===== config.mk =====
export PLATFORM = asap7
export DESIGN_NAME = rep3_serial_tx_flat
export DESIGN_NICKNAME = d
export VERILOG_FILES = /design/src/rtl/rep3_serial_tx_pkg.sv /design/src/rtl/rep3_serial_tx_if.sv /design/src/rtl/rep3_serial_tx_chip_timer.sv /design/src/rtl/rep3_serial_tx.sv /design/src/flat_wrapper.sv
export SDC_FILE = /design/constraint.sdc
export NUM_CORES = 1
export LEC_CHECK = 0
export ABC_AREA = 1
export BUFFER_PORTS_ARGS = -buffer_cell BUFx4_ASAP7_75t_R
export CORE_MARGIN = 0.75
export CORE_UTILIZATION = 60
export CORNER = BC
export DETAILED_ROUTE_END_ITERATION = 7
export PLACE_DENSITY = 0.84
export REMOVE_ABC_BUFFERS = 1
export SYNTH_ARGS = -nofsm -noshare
export SYNTH_HDL_FRONTEND = slang
export SYNTH_SLANG_ARGS = --single-unit

===== constraint.sdc =====
# times in ps, capacitances in fF
create_clock -name clk -period 480 [get_ports clk]
set_clock_uncertainty 20 [all_clocks]
set_input_delay 24 -clock clk [delete_from_list [all_inputs] [get_ports clk]]
set_output_delay 24 -clock clk [all_outputs]
set_load 1 [all_outputs]

===== src/rtl/rep3_serial_tx_pkg.sv =====
// Shared types and constants for the triple-repetition serial transmitter.
//   state_t   : frame FSM states
//   REP       : chips per symbol
//   *_LVL     : line levels for idle, start and stop symbols
//   cnt_w()   : counter width helper, never less than one bit
package rep3_pkg;

  typedef enum logic [1:0] {IDLE, START, DATA, STOP} state_t;

  localparam int   REP       = 3;
  localparam logic IDLE_LVL  = 1'b1;
  localparam logic START_LVL = 1'b0;
  localparam logic STOP_LVL  = 1'b1;

  // ceil(log2(v)) is zero for v==1; a zero-width counter is not legal,
  // so keep at least one bit.
  function automatic int cnt_w(input int v);
    return (v <= 1) ? 1 : $clog2(v);
  endfunction

endpackage


===== src/rtl/rep3_serial_tx_if.sv =====
// Payload handshake bundle for rep3_serial_tx.
//   tx_data  : payload, sampled on tx_valid & tx_ready
//   tx_valid : source has a payload
//   tx_ready : transmitter can accept a payload
// master = data source, slave = transmitter.
interface rep3_serial_tx_if #(
  parameter int DATA_W = 8
);
  logic [DATA_W-1:0] tx_data;
  logic              tx_valid;
  logic              tx_ready;

  modport master (output tx_data, output tx_valid, input  tx_ready);
  modport slave  (input  tx_data, input  tx_valid, output tx_ready);
endinterface


===== src/rtl/rep3_serial_tx_chip_timer.sv =====
// Chip-period divider. Counts 0..CHIP_DIV-1 and raises chip_tick for the
// single cycle the count sits at its terminal value.
//   clk, rst  : clock, synchronous active-high reset
//   start     : restart the count at 0 (aligns chips to frame acceptance)
//   chip_tick : last cycle of the current chip
// With CHIP_DIV=1 the counter stays at 0 and chip_tick is always high.
module chip_timer
  import rep3_pkg::*;
#(
  parameter int CHIP_DIV = 4
) (
  input  logic clk,
  input  logic rst,
  input  logic start,
  output logic chip_tick
);
  localparam int CW = cnt_w(CHIP_DIV);
  localparam logic [CW-1:0] TERM = CW'(CHIP_DIV - 1);

  logic [CW-1:0] cnt;

  always_ff @(posedge clk) begin
    if (rst || start)     cnt <= '0;
    else if (cnt == TERM) cnt <= '0;
    else                  cnt <= cnt + 1'b1;
  end

  assign chip_tick = (cnt == TERM);
endmodule


===== src/rtl/rep3_serial_tx.sv =====
// Triple-repetition serial transmitter. Each frame symbol (start, DATA_W
// payload bits LSB first, stop) goes out as three identical chips of
// CHIP_DIV cycles each, so a majority-vote receiver corrects any single
// bad chip per symbol. Frame length is (DATA_W+2)*3*CHIP_DIV cycles.
//   clk, rst : clock, synchronous active-high reset
//   tx       : payload handshake (slave side)
//   err_inj  : corrupt chip 1 of data bit 0 in this frame; sampled at
//              acceptance (present only with RTL_ERR_INJECT_EN)
//   ser_out  : serial line, idle high
//   busy     : frame in progress
//   chip_idx : repetition index within the current symbol (debug)
// Optional feature macro: RTL_ERR_INJECT_EN.
module rep3_serial_tx
  import rep3_pkg::*;
#(
  parameter int DATA_W   = 8,
  parameter int CHIP_DIV = 4
) (
  input  logic               clk,
  input  logic               rst,
`ifdef RTL_ERR_INJECT_EN
  input  logic               err_inj,
`endif
  rep3_serial_tx_if.slave    tx,
  output logic               ser_out,
  output logic               busy,
  output logic [1:0]         chip_idx
);
  localparam int BW = cnt_w(DATA_W);
  localparam logic [1:0]    LAST_CHIP = 2'(REP - 1);
  localparam logic [BW-1:0] LAST_BIT  = BW'(DATA_W - 1);

  state_t            state;
  logic [DATA_W-1:0] sh;
  logic [DATA_W-1:0] sh_nxt;
  logic [BW-1:0]     bit_cnt;
  logic              chip_tick;
  logic              accept;
  logic              last_chip;
  logic              corrupt_nxt;

  assign accept    = tx.tx_valid & tx.tx_ready;
  assign last_chip = (chip_idx == LAST_CHIP);
  assign sh_nxt    = sh >> 1;

`ifdef RTL_ERR_INJECT_EN
  logic inj_q;
  // Invert only when moving from chip 0 to chip 1 of bit 0; the move to
  // chip 2 restores the true value, so one chip per frame is wrong.
  assign corrupt_nxt = inj_q && (bit_cnt == '0) && (chip_idx == 2'd0);

  always_ff @(posedge clk) begin
    if (rst)         inj_q <= 1'b0;
    else if (accept) inj_q <= err_inj;
  end
`else
  assign corrupt_nxt = 1'b0;
`endif

  // Restart chip timing on acceptance so the first start chip is a full
  // CHIP_DIV cycles long regardless of where the idle count was.
  chip_timer #(.CHIP_DIV(CHIP_DIV)) u_timer (
    .clk       (clk),
    .rst       (rst),
    .start     (accept),
    .chip_tick (chip_tick)
  );

  always_ff @(posedge clk) begin
    if (rst) begin
      state       <= IDLE;
      ser_out     <= IDLE_LVL;
      tx.tx_ready <= 1'b1;
      busy        <= 1'b0;
      chip_idx    <= 2'd0;
      sh          <= '0;
      bit_cnt     <= '0;
    end else begin
      case (state)
        IDLE: begin
          if (accept) begin
            state       <= START;
            sh          <= tx.tx_data;
            ser_out     <= START_LVL;
            tx.tx_ready <= 1'b0;
            busy        <= 1'b1;
            chip_idx    <= 2'd0;
            bit_cnt     <= '0;
          end
        end
        START: begin
          if (chip_tick) begin
            if (last_chip) begin
              state    <= DATA;
              chip_idx <= 2'd0;
              ser_out  <= sh[0];
            end else begin
              chip_idx <= chip_idx + 2'd1;
            end
          end
        end
        DATA: begin
          if (chip_tick) begin
            if (last_chip) begin
              chip_idx <= 2'd0;
              sh       <= sh_nxt;
              if (bit_cnt == LAST_BIT) begin
                state   <= STOP;
                ser_out <= STOP_LVL;
              end else begin
                bit_cnt <= bit_cnt + 1'b1;
                ser_out <= sh_nxt[0];
              end
            end else begin
              chip_idx <= chip_idx + 2'd1;
              ser_out  <= sh[0] ^ corrupt_nxt;
            end
          end
        end
        STOP: begin
          if (chip_tick) begin
            if (last_chip) begin
              state       <= IDLE;
              chip_idx    <= 2'd0;
              ser_out     <= IDLE_LVL;
              tx.tx_ready <= 1'b1;
              busy        <= 1'b0;
            end else begin
              chip_idx <= chip_idx + 2'd1;
            end
          end
        end
        default: state <= IDLE;
      endcase
    end
  end
endmodule


===== src/flat_wrapper.sv =====
// flat-port wrapper written by rule: the top's interface ports become plain ports
module rep3_serial_tx_flat import rep3_pkg::*;
#(
  parameter int DATA_W   = 8,
  parameter int CHIP_DIV = 4
)
  (clk, rst, ser_out, busy, chip_idx, tx_tx_data, tx_tx_valid, tx_tx_ready);
  rep3_serial_tx_if #(.DATA_W(DATA_W)) tx_i ();
  input  logic clk;
  input  logic rst;
  output logic ser_out;
  output logic busy;
  output logic [1:0] chip_idx;
  input wire logic [$bits(tx_i.tx_data)-1:0] tx_tx_data;
  input wire logic [$bits(tx_i.tx_valid)-1:0] tx_tx_valid;
  output wire logic [$bits(tx_i.tx_ready)-1:0] tx_tx_ready;
  assign tx_i.tx_data = tx_tx_data;
  assign tx_i.tx_valid = tx_tx_valid;
  assign tx_tx_ready = tx_i.tx_ready;
  rep3_serial_tx #(.DATA_W(DATA_W), .CHIP_DIV(CHIP_DIV)) u_core (.clk(clk), .rst(rst), .tx(tx_i), .ser_out(ser_out), .busy(busy), .chip_idx(chip_idx));
endmodule

# Word-level counts from Yosys, hierarchy flattened
# Cells that the tools add are included.
[totals] register_bits=20 input_bits=11 output_inout_bits=5 word_cells=76
[classes] n_addsub=3 n_eq_ne=16 n_mux=36 n_bitwise=1 n_reduce_logical=12
[op_table] cell="$mux 8" n=3
[op_table] cell="$mux 2" n=11
[op_table] cell="$ne 2x1->1 const B" n=8
[op_table] cell="$pmux 8 s2" n=1
[op_table] cell="$mux 3" n=4
[op_table] cell="$mux 1" n=11
[op_table] cell="$eq 2x2->1 const B" n=4
[op_table] cell="$pmux 2 s4" n=1
[op_table] cell="$reduce_and 4->1" n=2
[op_table] cell="$reduce_and 8->1" n=1
[op_table] cell="$pmux 3 s2" n=1
[op_table] cell="$reduce_and 6->1" n=1
[op_table] cell="$reduce_and 5->1" n=1
[op_table] cell="$add 2x1->2 const B" n=2
[op_table] cell="$ne 2x2->1 const B" n=2
[op_table] cell="$pmux 1 s2" n=2
[op_table] cell="$pmux 1 s4" n=1
[op_table] cell="$pmux 2 s2" n=1
[op_table] cell="$reduce_bool 2->1" n=2
[op_table] cell="$add 3x1->3 const B" n=1
[op_table] cell="$eq 3x3->1 const B" n=1
[op_table] cell="$reduce_or 3->1" n=1
[op_table] cell="$eq 2x1->1 const B" n=1
[op_table] cell="$logic_not 2->1" n=1
[op_table] cell="other kinds (4)" n=4

# Depth between registers and ports, before layout
[depth] depth_word=5 mapped_depth=8 mapped_depth_nobuf=7

# Modules after synthesis
# Synthesis repeated with hierarchy kept, for this count alone.
[unflattened] hier_cells=150 area_unflattened_um2=18.138
[by_module_without_submodules] module="rep3_serial_tx" instances=1 cells_each=141 area_per_inst_um2=16.884 seq_area_each_um2=5.249
[by_module_without_submodules] module="chip_timer" instances=1 cells_each=9 area_per_inst_um2=1.254 seq_area_each_um2=0.583

# Worst setup path after synthesis
# Ideal clock, no wire load.
[synth_timing] kind="register to register" from="register u_core.state[1]" to="register u_core.sh[0]" setup_time_ps=15.2 arrival_ps=155.8 required_ps=444.8 path_slack_ps=289.0 stages_incl_launch_ff=9 path_buffers=1 period_less_slack_ps=191.0 path_cell_list="DFFHQNx1 BUFx12f INVx8 NAND2x2 NOR2x2 NOR2x2 NAND2x2 NAND2x1 AND3x2"
[synth_between] elab_chain_len=3 word_cells_on_any_way=8 classes_between="eq/ne (4); mux (1); reduce/logical (3)"
[synth_rtl] item="start, declared" line="rep3_serial_tx.sv:33" text="state_t state;"
[synth_rtl] item="start signal, assigned" line="rep3_serial_tx.sv:71" text="state <= IDLE;"
[synth_rtl] item="start signal, assigned" line="rep3_serial_tx.sv:82" text="state <= START;"
[synth_rtl] item="start signal, assigned" line="rep3_serial_tx.sv:94" text="state <= DATA;"
[synth_rtl] item="$eq 2x2->1 / $logic_not 2->1 (equally long branches)" line="rep3_serial_tx.sv:79" text="case (state)"
[synth_rtl] item="$ne 2x1->1 (no source line), or another cell as far along"
[synth_rtl] item="$reduce_and 4->1 (no source line)"
[synth_rtl] item="end signal, assigned" line="rep3_serial_tx.sv:83" text="sh <= tx.tx_data;"
[synth_rtl] item="end signal, assigned" line="rep3_serial_tx.sv:106" text="sh <= sh_nxt;"
[synth_rtl] item="end, declared" line="rep3_serial_tx.sv:34" text="logic [DATA_W-1:0] sh;"
# Several ways; a longest one is shown, not always the timed one.
# A chain may end at the register's enable or synchronous reset.

# Worst setup path after layout
[layout_timing] from="register u_core.state[0]" to="register u_core.sh[0]"
# Same word-level chain as after synthesis.

==> impl_summary.log <==
[metrics] run status: finished, final reports clean
[metrics] Worst EP arrival: roughly 240 ps
[metrics] CTS tree: built
[metrics] non-filler instance count after layout: between 200 and 250
[metrics] top-level I/O count: 16
[metrics] detailed-routed wire length on M4: about 15 um
[metrics] post-detailed-routing wire length: ~270 um
[metrics] min-delay worst type: in -> reg
[metrics] critical path required time: about 490 ps
[metrics] clock slew at the register clock pins of the worst setup and hold paths: about 28 ps
[metrics] Avg Inst Size Synth: about 0.13 um2
[metrics] final slew viol count: 0
[metrics] number of H-tree levels: 1
[metrics] share of cells above drive strength 1: 0.3576
[metrics] first-iteration detailed-routing DRC count: 13
[metrics] placed insts: a little under 200
[metrics] cell depth of the worst hold path: 4
[metrics] total global routing track utilization: 0.07260
[metrics] start point of the worst hold path: rst
[metrics] CTS Root Cell: BUFx2
[metrics] vias per std cell: between 5 and 6
[metrics] area share of the leading cell type in the synthesized netlist: 0.3187
[metrics] most frequent cells in the layout: NAND2x1, DFFHQNx1, BUFx4
[metrics] fraction of the yosys area taken by sequential cells: 0.3187
[metrics] floorplan core area: 29.74 um2
[metrics] via count of the first global-routing pass: 1,195
[metrics] Worst R2R Path Depth: 6
[metrics] RR Endpoint: u_core.sh[0]
[metrics] commonest register cell after synthesis: DFFHQNx1
[metrics] final setup violation count: 0
[metrics] die height: between 7 and 8 um
[metrics] effective utilization at floorplan: 0.6152
[metrics] Final Hold Violating Endpoints: 0
[metrics] synthesized netlist cell count: approximately 150
[metrics] destination of the worst hold path: u_core.chip_idx[1]
[metrics] number of nets in the layout: between 150 and 200
[metrics] share of the clock period used by the worst path after layout: 0.4890
[metrics] Setup TNS Final: 0 ps
[metrics] worst-case setup slack after placement: approximately 250 ps
[metrics] maximum clock insertion buffer count: 2
[metrics] Max FO, Critical Path: 17
[metrics] max_cap viols: 0
[metrics] remaining number of nets flagged by the antenna check after routing: 0
[metrics] number of buffers created by CTS: 3
[metrics] die area: a little under 50 um2
[metrics] worst-margin pin slew: 88.57 ps
[metrics] Crit Path Class: reg -> reg
[metrics] Leak: 12.83 nW
[metrics] minimum period implied by the final worst setup slack: about 230 ps
[metrics] growth of design area from synthesis to finish: 14.02%
[metrics] #FFs+latches synth: 20
[metrics] routed length on M2: about 110 um
[metrics] remaining global-route overflow: 0
[metrics] global placer's final weighted congestion: slightly below 0.5
[metrics] number of distinct library cells after synthesis: 24
[metrics] top area cells in the synthesized netlist: DFFHQNx1, NAND2x1, OA21x2, AOI21x1, NAND2x2
[metrics] final-layout fill cell count: 156
[metrics] netlist area before placement: about 18 um2
[metrics] top achievable clock speed: between 4000 and 5000 MHz
[metrics] count of vias placed by the detailed router: 1,194
[metrics] diode insertion count for antenna repair: 0
[metrics] reg-to-reg slack, setup: 245 ps
[metrics] global-route wire length before repair: 461 um
[metrics] clock network latency to the later pin of the worst-skew pair: around 35 ps
[metrics] Pre-Repair DR Iteration Count: 2
[metrics] post-detailed-placement half-perimeter wirelength: roughly 210 um
[metrics] post-layout worst setup margin: between 200 and 250 ps
[metrics] most area-hungry cell type in the Yosys netlist: DFFHQNx1
[metrics] DRC viols: 0
[metrics] pin count of the biggest net entering global routing: 18
[metrics] PortBufs: 15
[metrics] Critical Path Sink Type: register
[metrics] Worst IR Drop VDD: ~0.0086 V
[metrics] Ys Warns: 1
[metrics] post-detailed-route wirelength per cell: about 1.3 um
[metrics] Max-slew headroom: 0.7232
[metrics] num rows: 20
[metrics] R2R Path Start: u_core.state[0]
[metrics] most common cell after layout, fill and taps aside: NAND2x1
[metrics] category of the worst setup path launch point: register
[metrics] asr flop ratio synth: 0
[metrics] Power per Cell Area: around 19,000 nW/um2
[metrics] M3 wire length: approximately 130 um
[metrics] setup repair after global routing missed its margin: false
[metrics] overall die width: between 7 and 8 um
[metrics] CTS sink count: 20
## routing by layer
layer | track usage | part of all wire | up-vias
M1 | - | - | 503
M2 | 0.1589 | 0.40 | 624
M3 | 0.1537 | 0.50 | 51
M4 | 0.01527 | 0.056 | 16
M5 | 0.02458 | 0.034 | 0
M6 | 0 | 0 | 0
M7 | 0 | 0 | -
## worst max-delay path, cell delays in order (launching register included)
cell and delay [ps]:
DFFHQNx1 70, NAND2x2 50, NOR2x2 16, NOR2x2 14, NAND2x2 18, NAND2x1 13
AND3x2 21
## worst max path at each step
stage | startpoint | to | slack [ps] | cells after the start
6_report | u_core.state[0] | u_core.sh[0] | 245 | 6
5_1_grt | u_core.state[0] | u_core.sh[0] | 236 | 6
4_1_cts | u_core.state[0] | u_core.sh[0] | 247 | 6
3_5_place_dp | u_core.state[0] | u_core.sh[0] | 246 | 6
3_3_place_gp | u_core.state[0] | u_core.sh[6] | 252 | 6
2_1_floorplan | u_core.state[1] | u_core.sh[0] | 259 | 7
## state kept, by name (all words and copies together) (netlist names)
signal and flops:
u_core.bit_cnt 3, u_core.busy 1, u_core.chip_idx 2, u_core.ser_out 1, u_core.sh 8, u_core.state 2
u_core.tx.tx_ready 1, u_core.u_timer.cnt 2
## stage by stage
step	hold WS (ps)	power (W)	utilization	cell area (um2)
finish	0.9498	0.0003872	0.7015	20.86
global route	0.3390	0.0004023	0.7015	20.86
CTS	0.7278	0.0003898	0.7015	20.86
detailed placement	15.27	0.0003595	0.6794	20.21
global placement	14.93	0.0003550	0.6794	20.21
floorplan	-1.266	0.0003286	-	17.51
## power breakdown
part           internal, W   total, W  switching [W]
logic            0.0000944   0.000229       0.000135
clock network   0.00000972  0.0000307      0.0000210
registers        0.0000983   0.000128      0.0000292
## synthesized netlist by cell type (all sizes together), types with 4 or more instances
cell type / count
AND3: 11
BUF: 5
OA21: 12
AOI21: 10
INV: 18
NOR2: 12
OAI21: 4
DFFHQN: 20
NAND3: 4
AO21: 4
NAND2: 41
## logic make-up after synthesis
logic type,Yosys count,synth area share
AOI/OAI and AO/OA,31,0.1833
buffers and inverters,23,0.09562
DFF,20,0.3187
and+or+nand+nor,72,0.4024
## timing repair
item | in CTS | in global routing
hold endpoints to repair | 8 | 0
setup buffers | 0 | 0
hold buffers | 5 | 0
gates resized for setup | 0 | 0
## layout make-up
| type | count | area [um2] | area share |
|---|---|---|---|
| clock buffer | 3 | 0.2187 | 0.01048 |
| tap | 40 | 1.166 | 0.05590 |
| timing repair buffer | 20 | 1.895 | 0.09085 |
| inverter | 18 | 0.9623 | 0.04612 |
| multi-input combinational | 103 | 10.72 | 0.5136 |
| sequential | 20 | 5.832 | 0.2795 |
| clock inverter | 1 | 0.07290 | 0.003494 |
Note: power is estimated with default switching activity, not from simulation.
